==> config.mk <==
export PLATFORM = ihp-sg13g2
export DESIGN_NAME = rf_wb_arbiter
export DESIGN_NICKNAME = d
export VERILOG_FILES = /design/src/rtl/rf_wb_arbiter_pkg.sv /design/src/rtl/rf_wb_arbiter_rr_pick.sv /design/src/rtl/rf_wb_arbiter.sv
export SDC_FILE = /design/constraint.sdc
export NUM_CORES = 1
export LEC_CHECK = 0
export BUFFER_PORTS_ARGS = -buffer_cell sg13g2_buf_2
export CAP_MARGIN = 10
export CORE_UTILIZATION = 30
export CTS_CLUSTER_DIAMETER = 100
export DETAILED_ROUTE_END_ITERATION = 16
export GPL_ROUTABILITY_DRIVEN = 0
export PLACE_DENSITY = 0.57
export SKIP_LAST_GASP = 1
export SYNTH_ARGS = -nofsm -noshare
export SYNTH_HDL_FRONTEND = slang
export SYNTH_SLANG_ARGS = --single-unit
==> constraint.sdc <==
create_clock -name clk -period 1.69 [get_ports clk]
set_input_delay 0.0845 -clock clk [delete_from_list [all_inputs] [get_ports clk]]
set_output_delay 0.0845 -clock clk [all_outputs]
set_load 0.02 [all_outputs]
==> src/rtl/rf_wb_arbiter_pkg.sv <==
// ---------------------------------------------------------------------------
// rf_wb_arbiter_pkg
// Shared constants for the register-file write-back arbiter: default
// requester count and data width, the register address width, and the fixed
// requester slot assignments.
// ---------------------------------------------------------------------------
package rf_wb_arbiter_pkg;

  localparam int NREQ_DEF = 4;
  localparam int DW_DEF   = 32;
  localparam int AW       = 5;

  // Requester slot assignments on the req/req_addr/req_data buses
  localparam int REQ_ALU  = 0;
  localparam int REQ_DM   = 1;
  localparam int REQ_CP0  = 2;
  localparam int REQ_LINK = 3;

endpackage

==> src/rtl/rf_wb_arbiter_rr_pick.sv <==
// ---------------------------------------------------------------------------
// rr_pick
// Combinational round-robin selector. It searches upward from ptr+1 (modulo
// NREQ) and returns the first requesting index as a one-hot vector.
//   req  : request vector
//   ptr  : index granted most recently
//   gnt  : one-hot selection, all-zero when req is zero
// ---------------------------------------------------------------------------
module rr_pick
  import rf_wb_arbiter_pkg::*;
#(
  parameter int NREQ = NREQ_DEF,
  parameter int PW   = (NREQ > 1) ? $clog2(NREQ) : 1
) (
  input  logic [NREQ-1:0] req,
  input  logic [PW-1:0]   ptr,
  output logic [NREQ-1:0] gnt
);

  logic [PW-1:0] idx;

  // Scan from the farthest offset down to the nearest one, so the last match
  // written is the requester closest to ptr+1.
  always_comb begin
    gnt = '0;
    idx = '0;
    for (int k = NREQ; k >= 1; k--) begin
      idx = PW'((int'(ptr) + k) % NREQ);
      if (req[idx]) begin
        gnt      = '0;
        gnt[idx] = 1'b1;
      end
    end
  end

endmodule

==> src/rtl/rf_wb_arbiter.sv <==
// ---------------------------------------------------------------------------
// rf_wb_arbiter
// Arbitrates NREQ write-back requesters onto the single register-file write
// port, with a one-cycle registered write, and flags read operands that have
// a write requested or in flight.
//   clk, reset          : clock, asynchronous active-high reset
//   req                 : per-requester write request
//   req_addr, req_data  : per-requester destination register and data
//   wb_stall            : write port unavailable, blocks new grants
//   gnt                 : one-hot grant (combinational)
//   wb_we/addr/data     : registered write to the register file
//   rs, rt              : read addresses being decoded
//   rs/rt_pending       : a write to rs/rt is requested or in flight
// ---------------------------------------------------------------------------
module rf_wb_arbiter
  import rf_wb_arbiter_pkg::*;
#(
  parameter int NREQ = NREQ_DEF,
  parameter int DW   = DW_DEF
) (
  input  logic               clk,
  input  logic               reset,
  input  logic [NREQ-1:0]    req,
  input  logic [AW*NREQ-1:0] req_addr,
  input  logic [DW*NREQ-1:0] req_data,
  input  logic               wb_stall,
  output logic [NREQ-1:0]    gnt,
  output logic               wb_we,
  output logic [AW-1:0]      wb_addr,
  output logic [DW-1:0]      wb_data,
  input  logic [AW-1:0]      rs,
  input  logic [AW-1:0]      rt,
  output logic               rs_pending,
  output logic               rt_pending
);

  localparam int PW = (NREQ > 1) ? $clog2(NREQ) : 1;

  logic [PW-1:0]   ptr;
  logic [PW-1:0]   gnt_idx;
  logic [NREQ-1:0] pick;
  logic            gnt_any;
  logic [AW-1:0]   sel_addr;
  logic [DW-1:0]   sel_data;
  logic            rs_req_hit;
  logic            rt_req_hit;

  rr_pick #(
    .NREQ (NREQ),
    .PW   (PW)
  ) u_rr_pick (
    .req (req),
    .ptr (ptr),
    .gnt (pick)
  );

  assign gnt     = (reset || wb_stall) ? '0 : pick;
  assign gnt_any = |gnt;

  always_comb begin
    gnt_idx  = '0;
    sel_addr = '0;
    sel_data = '0;
    for (int i = 0; i < NREQ; i++) begin
      if (gnt[i]) begin
        gnt_idx  = PW'(i);
        sel_addr = req_addr[AW*i +: AW];
        sel_data = req_data[DW*i +: DW];
      end
    end
  end

  // A grant to r0 is consumed (ptr advances, address/data load) but never
  // produces a write strobe.
  always_ff @(posedge clk or posedge reset) begin
    if (reset) begin
      ptr     <= PW'(NREQ - 1);
      wb_we   <= 1'b0;
      wb_addr <= '0;
      wb_data <= '0;
    end else begin
      wb_we <= gnt_any && (sel_addr != '0);
      if (gnt_any) begin
        ptr     <= gnt_idx;
        wb_addr <= sel_addr;
        wb_data <= sel_data;
      end
    end
  end

  always_comb begin
    rs_req_hit = 1'b0;
    rt_req_hit = 1'b0;
    for (int i = 0; i < NREQ; i++) begin
      if (req[i] && (req_addr[AW*i +: AW] == rs)) rs_req_hit = 1'b1;
      if (req[i] && (req_addr[AW*i +: AW] == rt)) rt_req_hit = 1'b1;
    end
  end

  assign rs_pending = (rs != '0) && (rs_req_hit || (wb_we && (wb_addr == rs)));
  assign rt_pending = (rt != '0) && (rt_req_hit || (wb_we && (wb_addr == rt)));

endmodule

==> ihp-sg13g2_excerpts/config.mk <==
# From ihp-sg13g2/config.mk (excerpt)
# The design's config.mk overrides what is set with ?=.
export DONT_USE_CELLS += \
sg13g2_lgcp_1 \
sg13g2_sighold \
sg13g2_slgcp_1 \
sg13g2_dfrbp_2
export IO_PLACER_V ?= Metal2
export IO_PLACER_H ?= Metal3
export CORE_MARGIN ?= 17.5
export PLACE_DENSITY ?= 0.65
export MIN_ROUTING_LAYER    ?= Metal2
export MAX_ROUTING_LAYER    ?= Metal5
==> ihp-sg13g2_excerpts/tech.lef <==
# From ihp-sg13g2/lef/sg13g2_tech.lef (excerpt)
LAYER Metal2
  TYPE ROUTING ;
  DIRECTION VERTICAL ;
  PITCH 0.48 ;
  WIDTH 0.20 ;
END Metal2
LAYER Metal3
  TYPE ROUTING ;
  DIRECTION HORIZONTAL ;
  PITCH 0.42 ;
  WIDTH 0.20 ;
END Metal3
LAYER Metal4
  TYPE ROUTING ;
  DIRECTION VERTICAL ;
  PITCH 0.48 ;
  WIDTH 0.20 ;
END Metal4
LAYER Metal5
  TYPE ROUTING ;
  DIRECTION HORIZONTAL ;
  PITCH 0.42 ;
  WIDTH 0.20 ;
END Metal5
# From ihp-sg13g2/lef/sg13g2_stdcell.lef (excerpt)
SITE CoreSite
  CLASS CORE ;
  SIZE 0.48 BY 3.78 ;
END CoreSite
==> ihp-sg13g2_excerpts/setRC.tcl <==
# From ihp-sg13g2/setRC.tcl (excerpt)
# kohm/um and pF/um, for estimates until the routed wires are extracted.
set_layer_rc -layer Metal2 -resistance 2.53519E-03 -capacitance 1.69121E-04
set_layer_rc -layer Metal3 -resistance 1.54329E-03 -capacitance 1.82832E-04
set_layer_rc -layer Metal4 -resistance 6.31424E-04 -capacitance 1.66454E-04
set_layer_rc -layer Metal5 -resistance 6.84051E-04 -capacitance 8.57431E-05
set_wire_rc -signal -resistance 2.07259E-03 -capacitance 1.73072E-04
set_wire_rc -clock -resistance 2.48603E-03 -capacitance 1.44812E-04
==> ihp-sg13g2_excerpts/cells.lib <==
/* Parts of the Liberty data used for synthesis and timing (excerpt, values as in the source). It
   holds, for a selection of cell families, the type with the most total area after synthesis of the
   first run. It also covers part of the worst setup path after synthesis of the first run. Some of
   that path's arcs have their delay table, in full. Of an arc's conditions, only those that set its
   delay on the path are kept. The other tables are samples, cut to their first index points. Other
   cells, attributes and tables are omitted. */
/* ihp-sg13g2/lib/sg13g2_stdcell_typ_1p20V_25C.lib */
library (sg13g2_stdcell_typ_1p20V_25C) {
  delay_model : table_lookup;
  capacitive_load_unit (1,pf);
  leakage_power_unit : "1pW";
  time_unit : "1ns";
  voltage_unit : "1V";
  input_threshold_pct_fall : 50;
  input_threshold_pct_rise : 50;
  nom_temperature : 25;
  nom_voltage : 1.2;
  output_threshold_pct_fall : 50;
  output_threshold_pct_rise : 50;
  slew_lower_threshold_pct_fall : 20;
  slew_lower_threshold_pct_rise : 20;
  slew_upper_threshold_pct_fall : 80;
  slew_upper_threshold_pct_rise : 80;
  operating_conditions (sg13g2_stdcell_typ_1p20V_25C) {
    process : 1;
    temperature : 25;
    voltage : 1.2;
  }
  power_lut_template (POWER_7x7ds1) {
    variable_1 : input_transition_time;
    variable_2 : total_output_net_capacitance;
  }
  lu_table_template (TIMING_DELAY_7x7ds1) {
    variable_1 : input_net_transition;
    variable_2 : total_output_net_capacitance;
  }
  power_lut_template (passive_POWER_7x1ds1) {
    variable_1 : input_transition_time;
  }
  cell (sg13g2_a221oi_1) {
    area : 14.5152;
    pin (Y) {
      direction : "output";
      function : "!((A1*A2)+(B1*B2)+C1)";
      timing () {
        related_pin : "B2";
        timing_sense : negative_unate;
        timing_type : combinational;
        when : "(A1 * !A2 * B1 * !C1)";
        cell_rise (TIMING_DELAY_7x7ds1) {
          index_1 ("0.0186, 0.0966, 0.174, 0.3294, 0.6408, 1.263, 2.5074");
          index_2 ("0.001, 0.0234, 0.039, 0.0648, 0.108, 0.18, 0.3");
          values ( \
            "0.107336, 0.3069, 0.444153, 0.670791, 1.05023, 1.68157, 2.73412", \
            "0.136267, 0.33759, 0.475176, 0.70241, 1.08132, 1.71433, 2.76564", \
            "0.157489, 0.364341, 0.502094, 0.729024, 1.10886, 1.74051, 2.79396", \
            "0.190059, 0.415989, 0.55627, 0.784059, 1.16386, 1.79589, 2.8489", \
            "0.23475, 0.5061, 0.657984, 0.894278, 1.27707, 1.90975, 2.9628", \
            "0.292029, 0.639331, 0.81966, 1.08393, 1.48967, 2.13348, 3.18669", \
            "0.375875, 0.83052, 1.06028, 1.38107, 1.84952, 2.54799, 3.6347" \
          );
        }
      }
    }
    pin (A1) {
      direction : "input";
      capacitance : 0.00296655;
      rise_capacitance : 0.00294125;
      fall_capacitance : 0.00299185;
    }
    pin (A2) {
      direction : "input";
      capacitance : 0.00300247;
      rise_capacitance : 0.00305076;
      fall_capacitance : 0.00295419;
    }
    pin (B1) {
      direction : "input";
      capacitance : 0.00292453;
      rise_capacitance : 0.00291621;
      fall_capacitance : 0.00293285;
    }
    pin (B2) {
      direction : "input";
      capacitance : 0.00302059;
      rise_capacitance : 0.00308525;
      fall_capacitance : 0.00295594;
    }
    pin (C1) {
      direction : "input";
      capacitance : 0.0028559;
      rise_capacitance : 0.00293337;
      fall_capacitance : 0.00277843;
    }
  }
  cell (sg13g2_dfrbpq_1) {
    area : 48.9888;
    cell_leakage_power : 510.516;
    pin (Q) {
      direction : "output";
      function : "IQ";
    }
    pin (CLK) {
      direction : "input";
      capacitance : 0.00276968;
      rise_capacitance : 0.00296935;
      fall_capacitance : 0.00253673;
      internal_power () {
        rise_power (passive_POWER_7x1ds1) {
          index_1 ("0.0186, 0.0966");
          values ( \
            "0.0110468, 0.0106605" \
          );
        }
      }
    }
    pin (D) {
      direction : "input";
      capacitance : 0.00141962;
      rise_capacitance : 0.00140953;
      fall_capacitance : 0.00142972;
    }
    pin (RESET_B) {
      direction : "input";
      capacitance : 0.00508666;
      rise_capacitance : 0.00509659;
      fall_capacitance : 0.00507838;
    }
    ff (IQ,IQN) {
      clear : "RESET_B'";
      clocked_on : "CLK";
      next_state : "D";
    }
  }
  cell (sg13g2_mux2_1) {
    area : 18.144;
    pin (X) {
      direction : "output";
      function : "(!S*A0)+(S*A1)";
      timing () {
        related_pin : "A1";
        timing_sense : positive_unate;
        timing_type : combinational;
        cell_fall (TIMING_DELAY_7x7ds1) {
          index_1 ("0.0186, 0.0966, 0.174, 0.3294, 0.6408, 1.263, 2.5074");
          index_2 ("0.001, 0.0234, 0.039, 0.0648, 0.108, 0.18, 0.3");
          values ( \
            "0.0969935, 0.171768, 0.209285, 0.267736, 0.364094, 0.52397, 0.790293", \
            "0.128675, 0.204437, 0.242149, 0.300674, 0.397011, 0.557194, 0.823168", \
            "0.152699, 0.230586, 0.268573, 0.327502, 0.423945, 0.58401, 0.850178", \
            "0.188545, 0.271794, 0.310339, 0.370033, 0.467021, 0.627078, 0.893433", \
            "0.239042, 0.332715, 0.372456, 0.432614, 0.529993, 0.690466, 0.957403", \
            "0.306832, 0.41617, 0.459313, 0.521213, 0.618894, 0.779639, 1.04617", \
            "0.400154, 0.532625, 0.581955, 0.649399, 0.748703, 0.910653, 1.17651" \
          );
        }
      }
    }
    pin (A0) {
      direction : "input";
      capacitance : 0.00278055;
      rise_capacitance : 0.00282301;
      fall_capacitance : 0.00273808;
    }
    pin (A1) {
      direction : "input";
      capacitance : 0.00288461;
      rise_capacitance : 0.0029269;
      fall_capacitance : 0.00284232;
    }
    pin (S) {
      direction : "input";
      capacitance : 0.00505031;
      rise_capacitance : 0.00509659;
      fall_capacitance : 0.00500403;
    }
  }
  cell (sg13g2_nand4_1) {
    area : 10.8864;
    cell_leakage_power : 91.5718;
    pin (Y) {
      direction : "output";
      function : "!(A*B*C*D)";
      internal_power () {
        related_pin : "D";
        rise_power (POWER_7x7ds1) {
          index_1 ("0.0186, 0.0966");
          index_2 ("0.001, 0.0234, 0.039");
          values ( \
            "0.00263713, 0.00259477, 0.00259175", \
            "0.00240867, 0.00250077, 0.00244315" \
          );
        }
      }
    }
    pin (A) {
      direction : "input";
      capacitance : 0.00287103;
      rise_capacitance : 0.00290247;
      fall_capacitance : 0.00283958;
    }
    pin (B) {
      direction : "input";
      capacitance : 0.00301034;
      rise_capacitance : 0.00310698;
      fall_capacitance : 0.00291369;
    }
    pin (C) {
      direction : "input";
      capacitance : 0.00302907;
      rise_capacitance : 0.00313842;
      fall_capacitance : 0.00291972;
    }
    pin (D) {
      direction : "input";
      capacitance : 0.00299934;
      rise_capacitance : 0.00312127;
      fall_capacitance : 0.00287742;
    }
  }
  cell (sg13g2_or2_1) {
    area : 9.072;
    pin (X) {
      direction : "output";
      function : "(A+B)";
      timing () {
        related_pin : "A";
        timing_sense : positive_unate;
        timing_type : combinational;
        cell_fall (TIMING_DELAY_7x7ds1) {
          index_1 ("0.0186, 0.0966, 0.174, 0.3294, 0.6408, 1.263, 2.5074");
          index_2 ("0.001, 0.0234, 0.039, 0.0648, 0.108, 0.18, 0.3");
          values ( \
            "0.0927283, 0.157376, 0.193404, 0.251186, 0.347438, 0.507274, 0.773598", \
            "0.122088, 0.187558, 0.223618, 0.281505, 0.377676, 0.537585, 0.803749", \
            "0.142595, 0.209748, 0.246085, 0.304107, 0.400403, 0.56034, 0.826462", \
            "0.172335, 0.242905, 0.279786, 0.338107, 0.434607, 0.594686, 0.861024", \
            "0.213307, 0.291009, 0.328787, 0.387454, 0.484162, 0.64445, 0.910705", \
            "0.26711, 0.357022, 0.396859, 0.456482, 0.553222, 0.713341, 0.979829", \
            "0.336375, 0.446058, 0.490839, 0.553883, 0.653295, 0.813734, 1.08136" \
          );
        }
      }
    }
    pin (A) {
      direction : "input";
      capacitance : 0.00246875;
      rise_capacitance : 0.0024593;
      fall_capacitance : 0.00247819;
    }
    pin (B) {
      direction : "input";
      capacitance : 0.00229712;
      rise_capacitance : 0.00234896;
      fall_capacitance : 0.00224527;
    }
  }
  cell (sg13g2_xor2_1) {
    area : 14.5152;
    cell_leakage_power : 184.817;
    pin (X) {
      direction : "output";
      function : "(A^B)";
    }
    pin (A) {
      direction : "input";
      capacitance : 0.00574527;
      rise_capacitance : 0.00581365;
      fall_capacitance : 0.00567688;
    }
    pin (B) {
      direction : "input";
      capacitance : 0.00513561;
      rise_capacitance : 0.00521677;
      fall_capacitance : 0.00505445;
    }
  }
}
; ---- Cells and area after synthesis of the first run, for the excerpt's cell types
[synth_cell_usage]
columns = cell_type, count, total_area_um2
row1 = dfrbpq_1, 40, 1959.6
row2 = nand4_1, 69, 751.2
row3 = xor2_1, 40, 580.6
row4 = a221oi_1, 6, 87.1
row5 = mux2_1, 4, 72.6
row6 = or2_1, 4, 36.3
row7 = types not in the excerpt (21), 289, 2752.9
row8 = total, 452, 6240.2

; ---- Slew, load and delay along the worst setup path after synthesis of the first run
; OpenSTA, ideal clock, no wires.
[synth_path_start]
kind = flip-flop to flip-flop
launch_clock_arrival_ns = 0.0000
[synth_arcs]
columns = cell_type, pins, edges, input_slew_ns, fanout, load_pF, arc_delay_ns
row1 = dfrbpq_1, CLK to Q, rise to rise, 0.0000, 4, 0.0222, 0.2090
row2 = mux2_1, S to X, rise to fall, 0.0985, 1, 0.0028, 0.1780
row3 = mux2_1, A1 to X, fall to fall, 0.0351, 2, 0.0058, 0.1196
row4 = or2_1, A to X, fall to fall, 0.0433, 1, 0.0022, 0.1056
row5 = buf_1, A to X, fall to fall, 0.0264, 3, 0.0070, 0.0709
row6 = buf_2, A to X, fall to fall, 0.0322, 10, 0.0286, 0.1046
row7 = a221oi_1, B2 to Y, fall to rise, 0.0559, 2, 0.0064, 0.1697
row8 = nand4_1, D to Y, rise to fall, 0.1502, 1, 0.0014, 0.1246
[synth_path_end]
arrival_time_ns = 1.0820
required_ns = 1.5522
path_slack_ns = 0.4702

==> impl.org, run 1 <==
** Pwr
- Of the total power, the clock network draws 0.134.
- In this run the power spent charging and discharging nets is 0.001586 W.
- Of the total power, the share spent switching nets is 0.3310.
- In this run the power density over the cells is 576.5 mW/mm².
- Total power after layout :: 0.004791 W
- Static Leak :: 765.8 nW
- The worst-case IR drop observed on VDD is 8324 µV.
- The share of total power dissipated in combinational logic is 0.421.
- Of the total power, registers draw 0.445.
- Total internal power :: 0.003204 W

** Setup path
- The worst register-to-register path ends at wb_data[14].
- Measured in cells, the most critical reg-to-reg path has a length of 7.
- Endpoint kind of the worst setup timing path :: flip-flop
- Of all nets on the critical path, the largest fanout is 8.
- The signal on the critical path passes through mux2_1 > a221oi_1 > buf_1 > buf_2 > buf_1 > nand3_1 > nand4_1.
- Critical setup path kind :: flip-flop to flip-flop
- Cell with the largest stage delay on the worst path :: dfrbpq_1
- WP data required :: 1.73 ns
- In this run the register-to-register setup slack is 0.14 ns.
- Slowest cell delay on critical path :: 0.27 ns
- Most prevalent standard cell on the critical path :: buf_1
- The startpoint identified for the worst register-to-register timing path is ptr[0].
- At the worst endpoint, the arrival time is 1.59 ns.
- STA classifies the critical path startpoint as a flip-flop.

** Drt
- Residual DRC :: 0
- After the first detailed-routing iteration, the DRC count stood at 197.
- Before antenna repair, the detailed router went through 4 iterations.
- In this run the remaining antenna-violating nets after routing total 0.
- Aggregate routed wire length :: 21,660 µm
- Dividing the detail-routed wire length by the instance count gives 31.61 µm.
- Across all layers, the routed design uses 4,102 vias.
- Using the TritonRoute via totals, the vias-per-cell ratio works out to 5.988.

** Min path
- Counting instances, the worst hold path has a depth of 3.
- The startpoint identified for the worst hold timing path is req_data[105].
- Min-Delay Path Class :: input pin to flip-flop
- End of the worst hold path :: wb_data[9]

** Clock network
- Clock tree synthesis selected as its root buffer the cell buf_8.
- After clock tree synthesis, the flow added hold-fix buffers numbering 0.
- CTS built an H-tree with a depth of 3.
- After clock tree synthesis, the clock-pin slew on the worst setup and hold paths is 0.03 ns.
- Sink count of the clock tree :: 40
- Worst-Skew Late Latency :: 0.17 ns
- The longest clock path from root to sink contains 2 buffers.
- CTS buffer count :: 9
- TritonCTS built the clock tree.

** STA
- Final Critical Period :: 1.551 ns
- The max-slew violation total from the final report was 0.
- Final Skew :: 0.001366 ns
- Timing would allow up to 644.6 MHz.
- Final critical-path share of the clock period :: 0.9179
- The max-fanout violation count came to 0.
- The hold violation total from the final report was 0.
- Setup violations remaining at the end of the flow were counted as 0.
- Setup repair after global routing left no endpoint under its margin.
- Hold is met by 0.1098 ns.
- Headroom to the max-slew limit :: 0.9028
- Adding up every negative setup slack in the final design gives 0 ns.
- Worst Tran Pin Value :: 0.2437 ns

** Finish
- In the layout the commonest cells are 214 x buf_2, 69 x nand4_1, 61 x buf_1.
- The library cell used most frequently in the layout, excluding fill and tap cells, is buf_2.
- After filler insertion, the fill cell instance count of the layout stands at 1,354.
- Non-filler instance count after layout :: 685
- Of the cells placed in the final design, the portion with a size suffix greater than 1 is 0.3299.
- Summing all flip-flop and latch instances after layout gives 0.001960 mm².
- Area occupied by multi-input gates :: 0.003652 mm²
- After the last flow step, the layout net total stands at 852.
- Antenna cells :: 0
- Area growth, synth to finish :: 33.14%

** Floorplanning
- Well Taps :: 0
- Initial core utilization :: 0.3109
- In this run the count of I/O pins placed on the die edge is 209.
- Row generation in the floorplan step produced 37 rows.
- Floorplan die width :: 179.2 µm
- The die is 179.2 µm tall.
- Overall die area :: 0.03213 mm²
- The region available for standard cell placement spans 0.02007 mm².

** Global routing
- The initial antenna violation count is 0.
- The first global-routing pass estimated 30,930 µm of wire.
- Number of global-route vias before repair :: 4,431
- Global routing finished with a remaining overflow of 0.
- Total global-route track usage :: 0.08620
- Entering global routing, the biggest net connects 9 pins.

** Logic synthesis
- In this run, distinct cell masters in the synthesized netlist total 27.
- Number of nets produced by synthesis :: 617
- For this run, the number of Yosys warnings is 1.
- Synthesized area per cell :: 13.81 µm²
- The mapped netlist covers 0.006242 mm².
- Combinational family with the most area after synthesis :: simple AND/OR/NAND/NOR gates
- Area contributors post-synth :: dfrbpq_1 31%, nand4_1 12%, xor2_1 9.3%
- Cells after Synth :: 452
- Of the total synthesized cell area, the portion taken by AND, OR, NAND and NOR gates is 0.3431.
- Of the post-synthesis cell area, the dominant cell type holds 0.3140.
- For this run, the register share of the synthesized area comes to 0.3140.
- dfrbpq_1 takes more of the synthesized area than any other cell.
- Of the total synthesized cell area, the portion taken by XOR and XNOR cells is 0.1186.
- Of the post-synthesis cell area, the part taken by muxes is 0.01163.
- Counting flops and latches in the post-synthesis netlist gives 40.
- Fraction of the mapped netlist area in compound gates :: 0.1117

** Placed design
- Detail Placement HPWL :: 18,370 µm
- Once placement completed, the tool counted placed cells totaling 671.
- In this run the tool buffered the top-level ports with 208 buffer cells.

** Run
- Max-cap violations in this run came to 0.

** Status
- Status :: complete, no violations
## area by class of cell
type / instances / area share
timing repair buffer: 277 / 0.2904
multi-input combinational: 346 / 0.4395
clock buffer: 9 / 0.02555
sequential: 40 / 0.2358
inverter: 13 / 0.008734
## worst max-delay path by stage
| stage | startpoint | end | slack, ns |
|---|---|---|---|
| 2_1_floorplan | ptr[1] | wb_we | 0.47 |
| 3_3_place_gp | ptr[1] | wb_data[29] | 0.20 |
| 3_5_place_dp | ptr[1] | wb_data[1] | 0.11 |
| 4_1_cts | ptr[0] | gnt[3] | 0.08 |
| 5_1_grt | ptr[0] | gnt[3] | 0.008 |
| 6_report | ptr[0] | wb_data[14] | 0.14 |
## stage by stage
| step | util | area (µm²) | setup slack [ns] |
|---|---|---|---|
| detailed placement | 0.4011 | 8050 | 0.1132 |
| floorplan | - | 6242 | 0.4702 |
| finish | 0.4140 | 8310 | 0.1387 |
| global route | 0.4140 | 8310 | 0.008164 |
| CTS | 0.4116 | 8263 | 0.08143 |
| global placement | 0.4011 | 8050 | 0.2028 |
## cell families after synthesis
group	Yosys count
buf+inv	66
simple gates	226
flops	40
mux	4
xor+xnor	51
compound gates	65
## critical path, delay by kind of cell (launching register included)
| family | cells | cell delay, ns |
|---|---|---|
| AOI/OAI and AO/OA | 1 | 0.19 |
| buffers and inverters | 3 | 0.58 |
| DFF | 1 | 0.27 |
| muxes | 1 | 0.20 |
| and+or+nand+nor | 2 | 0.18 |
## per-layer routing
layer   up-vias  GRT usage  routed length, µm
Metal1     2140          -                  -
Metal2     1882     0.1997              10820
Metal3       80     0.1490              10330
Metal4        0  0.0007013                499
Metal5        -          0                  0
## power groups by stage
stage | sequential [W] | clock, W | combinational [W]
after floorplan | 0.00231 | 0 | 0.00107
after global placement | 0.00214 | 0 | 0.00198
after detailed placement | 0.00214 | 0 | 0.00201
after CTS | 0.00214 | 0.000654 | 0.00202
after global routing | 0.00217 | 0.000696 | 0.00220
final | 0.00213 | 0.000641 | 0.00202
## state kept, by name (all words and copies together) (netlist names)
name     count
wb_addr      5
wb_data     32
ptr          2
wb_we        1
## cell usage after synthesis, drive strengths merged
cell type,instances
dfrbpq,40
a21o,3
a221oi,6
xor2,40
nor2,3
xnor2,11
or2,4
nand2,35
nand4,69
inv,13
o21ai,13
buf,53
and3,2
nand3,49
mux2,4
nor4,12
a22oi,36
and4,1
nor2b,4
a21oi,7
nor3,1
and2,11
nand2b,35
## repair_timing
item | 4_1_cts | 5_1_grt
setup buffers | 0 | 5
gates resized for setup | 0 | 1
endpoints found under the setup margin | 0 | 28
Note: power is estimated with default switching activity, not from simulation.
==> run 2, diff against run 1 <==
BUFFER_PORTS_ARGS = -buffer_cell sg13g2_buf_1   (was -buffer_cell sg13g2_buf_2)
==> impl.org, run 2 (synthesis results as in run 1) <==
** Status
- The flow ran to the end, and the final reports show no timing, DRC or antenna violations.

** Floorplanning
- Floorplan die width :: 179.2 µm
- Well Taps :: 0
- Overall die area :: 0.03213 mm²
- Die Y-Extent :: 179.2 µm
- Pin placement for this block handled 209 I/O pins.
- Initial core utilization :: 0.3109
- Number of rows created at floorplan :: 37
- Area of the placeable core :: 0.02007 mm²

** STA
- # setup viols final :: 0
- For the pin with the worst max-slew slack, the measured transition is 0.2661 ns.
- Pins Over Slew Limit :: 0
- Setup TNS :: 0 ns
- Final critical-path share of the clock period :: 0.9074
- Final Skew :: 0.004242 ns
- Final Critical Period :: 1.534 ns
- RSZ-0062 raised after global routing :: false
- Headroom to the max-slew limit :: 0.8939
- The hold violation total from the final report was 0.
- For this run, the top clock speed supported by timing is 652.1 MHz.
- The max-fanout violation count is 0.

** Drt
- The pre-antenna-repair detailed-routing pass consisted of 4 iterations.
- For this block, the initial DRC count from the detailed router was 245.
- Overall via count from detail_route :: 4,117
- Post-route ant nets :: 0
- Aggregate routed wire length :: 21,610 µm
- Dividing the detail-routed via count by the number of cells gives 5.984.
- After detailed routing, the average wire length per cell comes to 31.41 µm.
- Residual DRC :: 0

** Finish
- Final layout net count :: 855
- Relative to the synthesized area, the layout overhead comes to 27.47%.
- Once layout is done, the placed cells without fillers occupy 0.007956 mm².
- Max FFs per register :: 32
- Biggest registers after layout :: wb_data x32, wb_addr x5, ptr x2
- Of the cells placed in the final design, the portion with a size suffix greater than 1 is 0.03198.
- The number of antenna diodes in the final layout is 0.
- Most common cell after layout, fill and taps aside :: buf_1
- In the layout the commonest cells are 268 x buf_1, 69 x nand4_1, 49 x nand3_1.
- Register ranked first by flip-flop count :: wb_data

** Global routing
- Initial antenna violation count :: 0
- For this run, the total global-route usage over all layers was measured as 0.08929.
- Remaining global-route overflow :: 0
- In the global route stage, Metal3 resource usage came out at 0.1528.
- Number of global-route vias before repair :: 4,587
- Metal2 GRT Util :: 0.2090
- Pin count of the biggest net entering global routing :: 9
- For this run, global-route usage on Metal4 was measured as 0.0007013.
- First-pass GRT wire length :: 32,130 µm
- After global routing, the most crowded layer is Metal2.

** Placed design
- Detail Placement HPWL :: 18,230 µm
- Buffers on Ports :: 208
- After detailed placement, the total cell area comes to 0.007742 mm².

** Setup path
- The worst setup path is launched from a flip-flop.
- WP data required :: 1.73 ns
- Chain of cells forming the critical path :: buf_1 > o21ai_1 > and2_1 > o21ai_1 > buf_1 > buf_1 > nand3_1 > o21ai_1
- Cell with the largest stage delay on the worst path :: dfrbpq_1
- The most critical setup path has its startpoint at ptr[1].
- Slowest cell delay on critical path :: 0.24 ns
- The critical path ends at wb_addr[4].
- The worst setup path is captured at a flip-flop.
- Crit. path cell count :: 8
- The worst setup path is of the flip-flop to flip-flop kind.
- Reg2Reg Setup Slack :: 0.16 ns
- In this run the critical register-to-register path is captured at wb_addr[4].
- Data on the critical path arrives at its endpoint at 1.57 ns.
- Worst path buffer plus inverter count :: 3
- The worst register-to-register path begins at ptr[1].
- FF-to-FF path depth :: 8
- Family of cells with the greatest summed delay on the critical path :: buffers and inverters
- Highest fanout seen on the critical path :: 8

** Clock network
- Clock buffer depth :: 2
- Clock tree from TritonCTS :: built
- Clock slew at reported path FFs :: 0.03 ns
- The later pin in the worst-skew pair is clocked with a latency of 0.18 ns.
- Once the clock tree was built, the setup fixing pass inserted 0 buffers.
- Number of hold buffers added after CTS :: 0
- The clock tree synthesis step divided the H-tree into 3 levels.
- Sink count of the clock tree :: 40
- Clock tree synthesis inserted a total of 9 buffers.
- Clock tree root driver cell :: buf_8

** Run
- The tool flagged a number of max-cap violations equal to 0.

** Pwr
- Pwr dens :: 588.5 mW/mm²
- Across the VDD grid, the largest voltage drop is 5290 µV.
- Summed over all cells, the static leakage comes to 776.2 nW.

** Min path
- Min-Delay Path Class :: input pin to flip-flop
- The worst hold path begins at req_data[114].
==> run 2: cell types whose count changed in the layout (fill, tap and decap cells not counted) <==
cell,previous run,this run
buf_1,61,268
buf_2,214,11
buf_4,2,1
==> run 2: per-stage QoR <==
stage,cells,hold slack (ns),util,total power [W],worst slack [ns]
2_1_floorplan,452,0.2146,-,0.003389,0.4702
3_3_place_gp,679,0.2795,0.3857,0.004009,0.2520
3_5_place_dp,679,0.2833,0.3857,0.004062,0.1757
4_1_cts,688,0.09122,0.3963,0.004717,0.1558
5_1_grt,688,0.09147,0.3964,0.004972,0.01451
6_report,688,0.1023,0.3964,0.004682,0.1565
==> run 2: layer usage <==
layer | vias up | part of all wire | routed length, µm
Metal1 | 2149 | - | -
Metal2 | 1898 | 0.50 | 10900
Metal3 | 70 | 0.48 | 10360
Metal4 | 0 | 0.017 | 361
Metal5 | - | 0 | 0
==> run 2: worst min-delay path, delay by kind of cell <==
kind / cells / cell delay, ns
AND/OR/NAND/NOR: 2 / 0.08
buffers and inverters: 1 / 0.05
==> run 2: power breakdown <==
part           internal, W  switching, W
Sequential         0.00191      0.000203
Combinational     0.000778       0.00114
Clock             0.000390      0.000254
Total              0.00308       0.00160
==> run 2: repair_timing <==
item                                    4_1_cts  5_1_grt
endpoints found under the setup margin        0        1
endpoints found under the hold margin         0        0
resized for setup                             0        1
==> run 2: final cells by class <==
cell class,instances,area (µm²)
Clock buffer,9,212.3
Fill cell,1374,12120
Inverter,13,72.58
Multi-Input combinational cell,346,3652
Sequential cell,40,1960
Timing Repair Buffer,280,2059
==> run 2: worst min-delay path by stage <==
stage | end | slack, ns | cells after the start
floorplan | wb_addr[0] | 0.21 | 2
global placement | wb_data[2] | 0.28 | 3
detailed placement | wb_data[18] | 0.28 | 3
CTS | wb_data[16] | 0.09 | 3
global route | wb_data[1] | 0.09 | 3
finish | wb_data[18] | 0.10 | 3
==> run 3, diff against run 2 <==
==> constraint.sdc (replaced) <==
create_clock -name clk -period 1.69 [get_ports clk]
set_input_delay 0.0845 -clock clk [delete_from_list [all_inputs] [get_ports clk]]
set_output_delay 0.0845 -clock clk [all_outputs]
set_load 0.05 [all_outputs]
==> impl.org, run 3 (synthesis results as in run 1) <==
** Status
- Status :: complete, no violations

** Drt
- Number of vias per cell after detailed routing :: 6.053
- In this run the remaining antenna-violating nets after routing total 0.
- Aggregate routed wire length :: 21,460 µm
- Average detailed-routed wire length per instance :: 31.33 µm
- Overall via count from detail_route :: 4,146
- For this run, design rule violations remaining after detail routing come to 0.
- The first detailed-routing pass ran for 4 iterations.
- For this block, the initial DRC count from the detailed router was 258.

** Finish
- The register with the most flip-flops in the final layout is wb_data.
- Leaving out fill and tap cells, the most frequent cell in the layout is buf_1.
- In the final layout, the multi-input gates occupy 0.003652 mm².
- Area growth, synth to finish :: 28.46%
- Highest-count cells in the layout ignoring fill and taps :: 256 x buf_1, 69 x nand4_1, 49 x nand3_1
- Biggest registers after layout :: wb_data x32, wb_addr x5, ptr x2
- The register with the most flip-flops in the layout has 32 of them.
- Filler cells :: 1,354
- Storage cell area :: 0.001960 mm²
- Of the cells placed in the final design, the portion with a size suffix greater than 1 is 0.04526.
- Antenna cells :: 0
- The final layout contains 852 nets.

** Clock network
- The root buffer cell chosen for the clock tree is buf_8.
- Buffers inserted to repair hold after CTS numbered 0.
- Clock tree from TritonCTS :: built
- CTS saw 40 sinks.
- TritonCTS created 9 clock buffers.
- Worst-Skew Late Latency :: 0.17 ns
- The H-tree was split into 3 levels.
- Clock buffer depth :: 2
- After clock tree synthesis, the clock-pin slew on the worst setup and hold paths is 0.03 ns.

** Setup path
- Launching instance or port of the critical path :: ptr[0]
- Of all nets on the critical path, the largest fanout is 8.
- FF-to-FF path depth :: 7
- The critical path goes through mux2_1 > a221oi_1 > buf_1 > buf_2 > buf_1 > nand3_1 > nand4_1.
- Capture point of the worst path :: wb_data[31]
- Category of the worst setup path launch point :: flip-flop
- The critical path in this run is classified as flip-flop to flip-flop.
- Worst endpoint data arrival time :: 1.59 ns
- Cell with the largest stage delay on the worst path :: dfrbpq_1
- In this design, the stage delay of the slowest critical-path cell is 0.27 ns.
- Endpoint kind of the worst setup timing path :: flip-flop
- The startpoint identified for the worst register-to-register timing path is ptr[0].
- In this run the register-to-register setup slack is 0.14 ns.
- Most prevalent standard cell on the critical path :: buf_1
- WP data required :: 1.73 ns
- The worst register-to-register path ends at wb_data[31].

** STA
- Dividing the final minimum period by the clock period gives 0.9156.
- Summed over all failing endpoints, the final setup total negative slack is 0 ns.
- RSZ-0062 raised after global routing :: false
- The worst pin sits at a relative slew slack of 0.8942.
- Setup violations remaining at the end of the flow were counted as 0.
- The worst path in the final design needs a cycle of 1.547 ns, including I/O delays and setup.
- The max-slew violation total from the final report was 0.
- The hold violation total from the final report is 0.
- Upper clock frequency limit :: 646.2 MHz
- The max-fanout violation count was 0.
- Worst Tran Pin Value :: 0.2652 ns
- Final Skew :: 0.003335 ns

** Pwr
- The analysis attributes to net switching a power of 0.002065 W.
- Clock share of power :: 0.125
- VDD sags by at most 6535 µV.
- Power spread over the standard cell area amounts to 644.4 mW/mm².
- Gate power share :: 0.464
- Static Leak :: 775.7 nW
- Switching power share of the total :: 0.3996
- Total power after layout :: 0.005167 W
- The internal portion of the total power is 0.003101 W.
- The share of total power dissipated in sequential elements is 0.411.

** Floorplanning
- For this floorplan the total number of well-tap instances is 0.
- 209 I/O pins were placed.
- Die Y-Extent :: 179.2 µm
- After floorplanning, the core was divided into 37 placement rows.
- The initial utilization of the core area, before any placement, comes to 0.3109.
- Overall die area :: 0.03213 mm²
- The total area inside the core boundary comes to 0.02007 mm².
- The die is 179.2 µm wide.

** Run
- The tool flagged a number of max-cap violations equal to 0.

** Min path
- Min-Delay Path Class :: input pin to flip-flop

** Global routing
- Pin count of the biggest net entering global routing :: 9
- Summed over all layers, the global routing overflow is 0.
- Total global-route track usage :: 0.08713
- Number of global-route vias before repair :: 4,409
- The initial antenna violation count was 0.
- First-pass GRT wire length :: 31,580 µm

** Placed design
- Port buffering added 208 buffers.
- Detail Placement HPWL :: 18,040 µm
==> run 3: changes by cell type in the layout (fill, tap and decap cells not counted) <==
cell	delta
buf_8	+5
buf_2	+5
buf_4	-1
buf_1	-12
==> run 3: power groups by stage <==
stage               logic, W  clock network (W)  registers [W]
floorplan            0.00109                  0        0.00277
global placement     0.00237                  0        0.00213
detailed placement   0.00241                  0        0.00214
CTS                  0.00242           0.000656        0.00213
global route         0.00259           0.000699        0.00217
finish               0.00240           0.000644        0.00213
==> run 3: area by class of cell <==
| type | instances | share of cell area |
|---|---|---|
| inverters | 13 | 0.009052 |
| flip-flops and latches | 40 | 0.2444 |
| repair buffers | 277 | 0.2645 |
| multi-input cells | 346 | 0.4555 |
| clock buffers | 9 | 0.02648 |
==> run 3: how the worst min path moves through the flow <==
stage	cells past startpoint	endpoint	start	slack [ns]
final	3	wb_data[26]	req_data[122]	0.11
after global routing	3	wb_data[5]	req_data[101]	0.09
after CTS	3	wb_data[26]	req_data[122]	0.1
after detailed placement	3	wb_data[18]	req_data[114]	0.28
after global placement	3	wb_data[18]	req_data[114]	0.28
after floorplan	2	wb_addr[0]	req_addr[15]	0.21
==> run 3: critical path, delay by kind of cell, from the launching register on <==
family                 cells  cell delay (ns)
muxes                      1             0.20
buffers and inverters      3             0.56
DFF                        1             0.27
and+or+nand+nor            2             0.20
AOI/OAI and AO/OA          1             0.19
==> run 3: per-stage QoR <==
stage	std cells	setup slack (ns)	hold WS (ns)	util	area, µm²
after floorplan	452	0.4667	0.2146	-	6242
after global placement	675	0.2252	0.2803	0.3884	7796
after detailed placement	675	0.1034	0.2798	0.3884	7796
after CTS	684	0.09507	0.09608	0.3990	8009
after global routing	685	0.01314	0.09327	0.3994	8018
final	685	0.1426	0.1071	0.3994	8018
==> run 3: repair_timing <==
action / CTS / global route
setup buffers: 0 / 1
resized for setup: 0 / 0
setup endpoints to repair: 0 / 22
==> run 3: routing by layer <==
layer,global-route usage,up-vias,routed length (µm)
Metal1,-,2138,-
Metal2,0.2039,1931,10590
Metal3,0.1496,77,10440
Metal4,0,0,424
Metal5,0,-,0
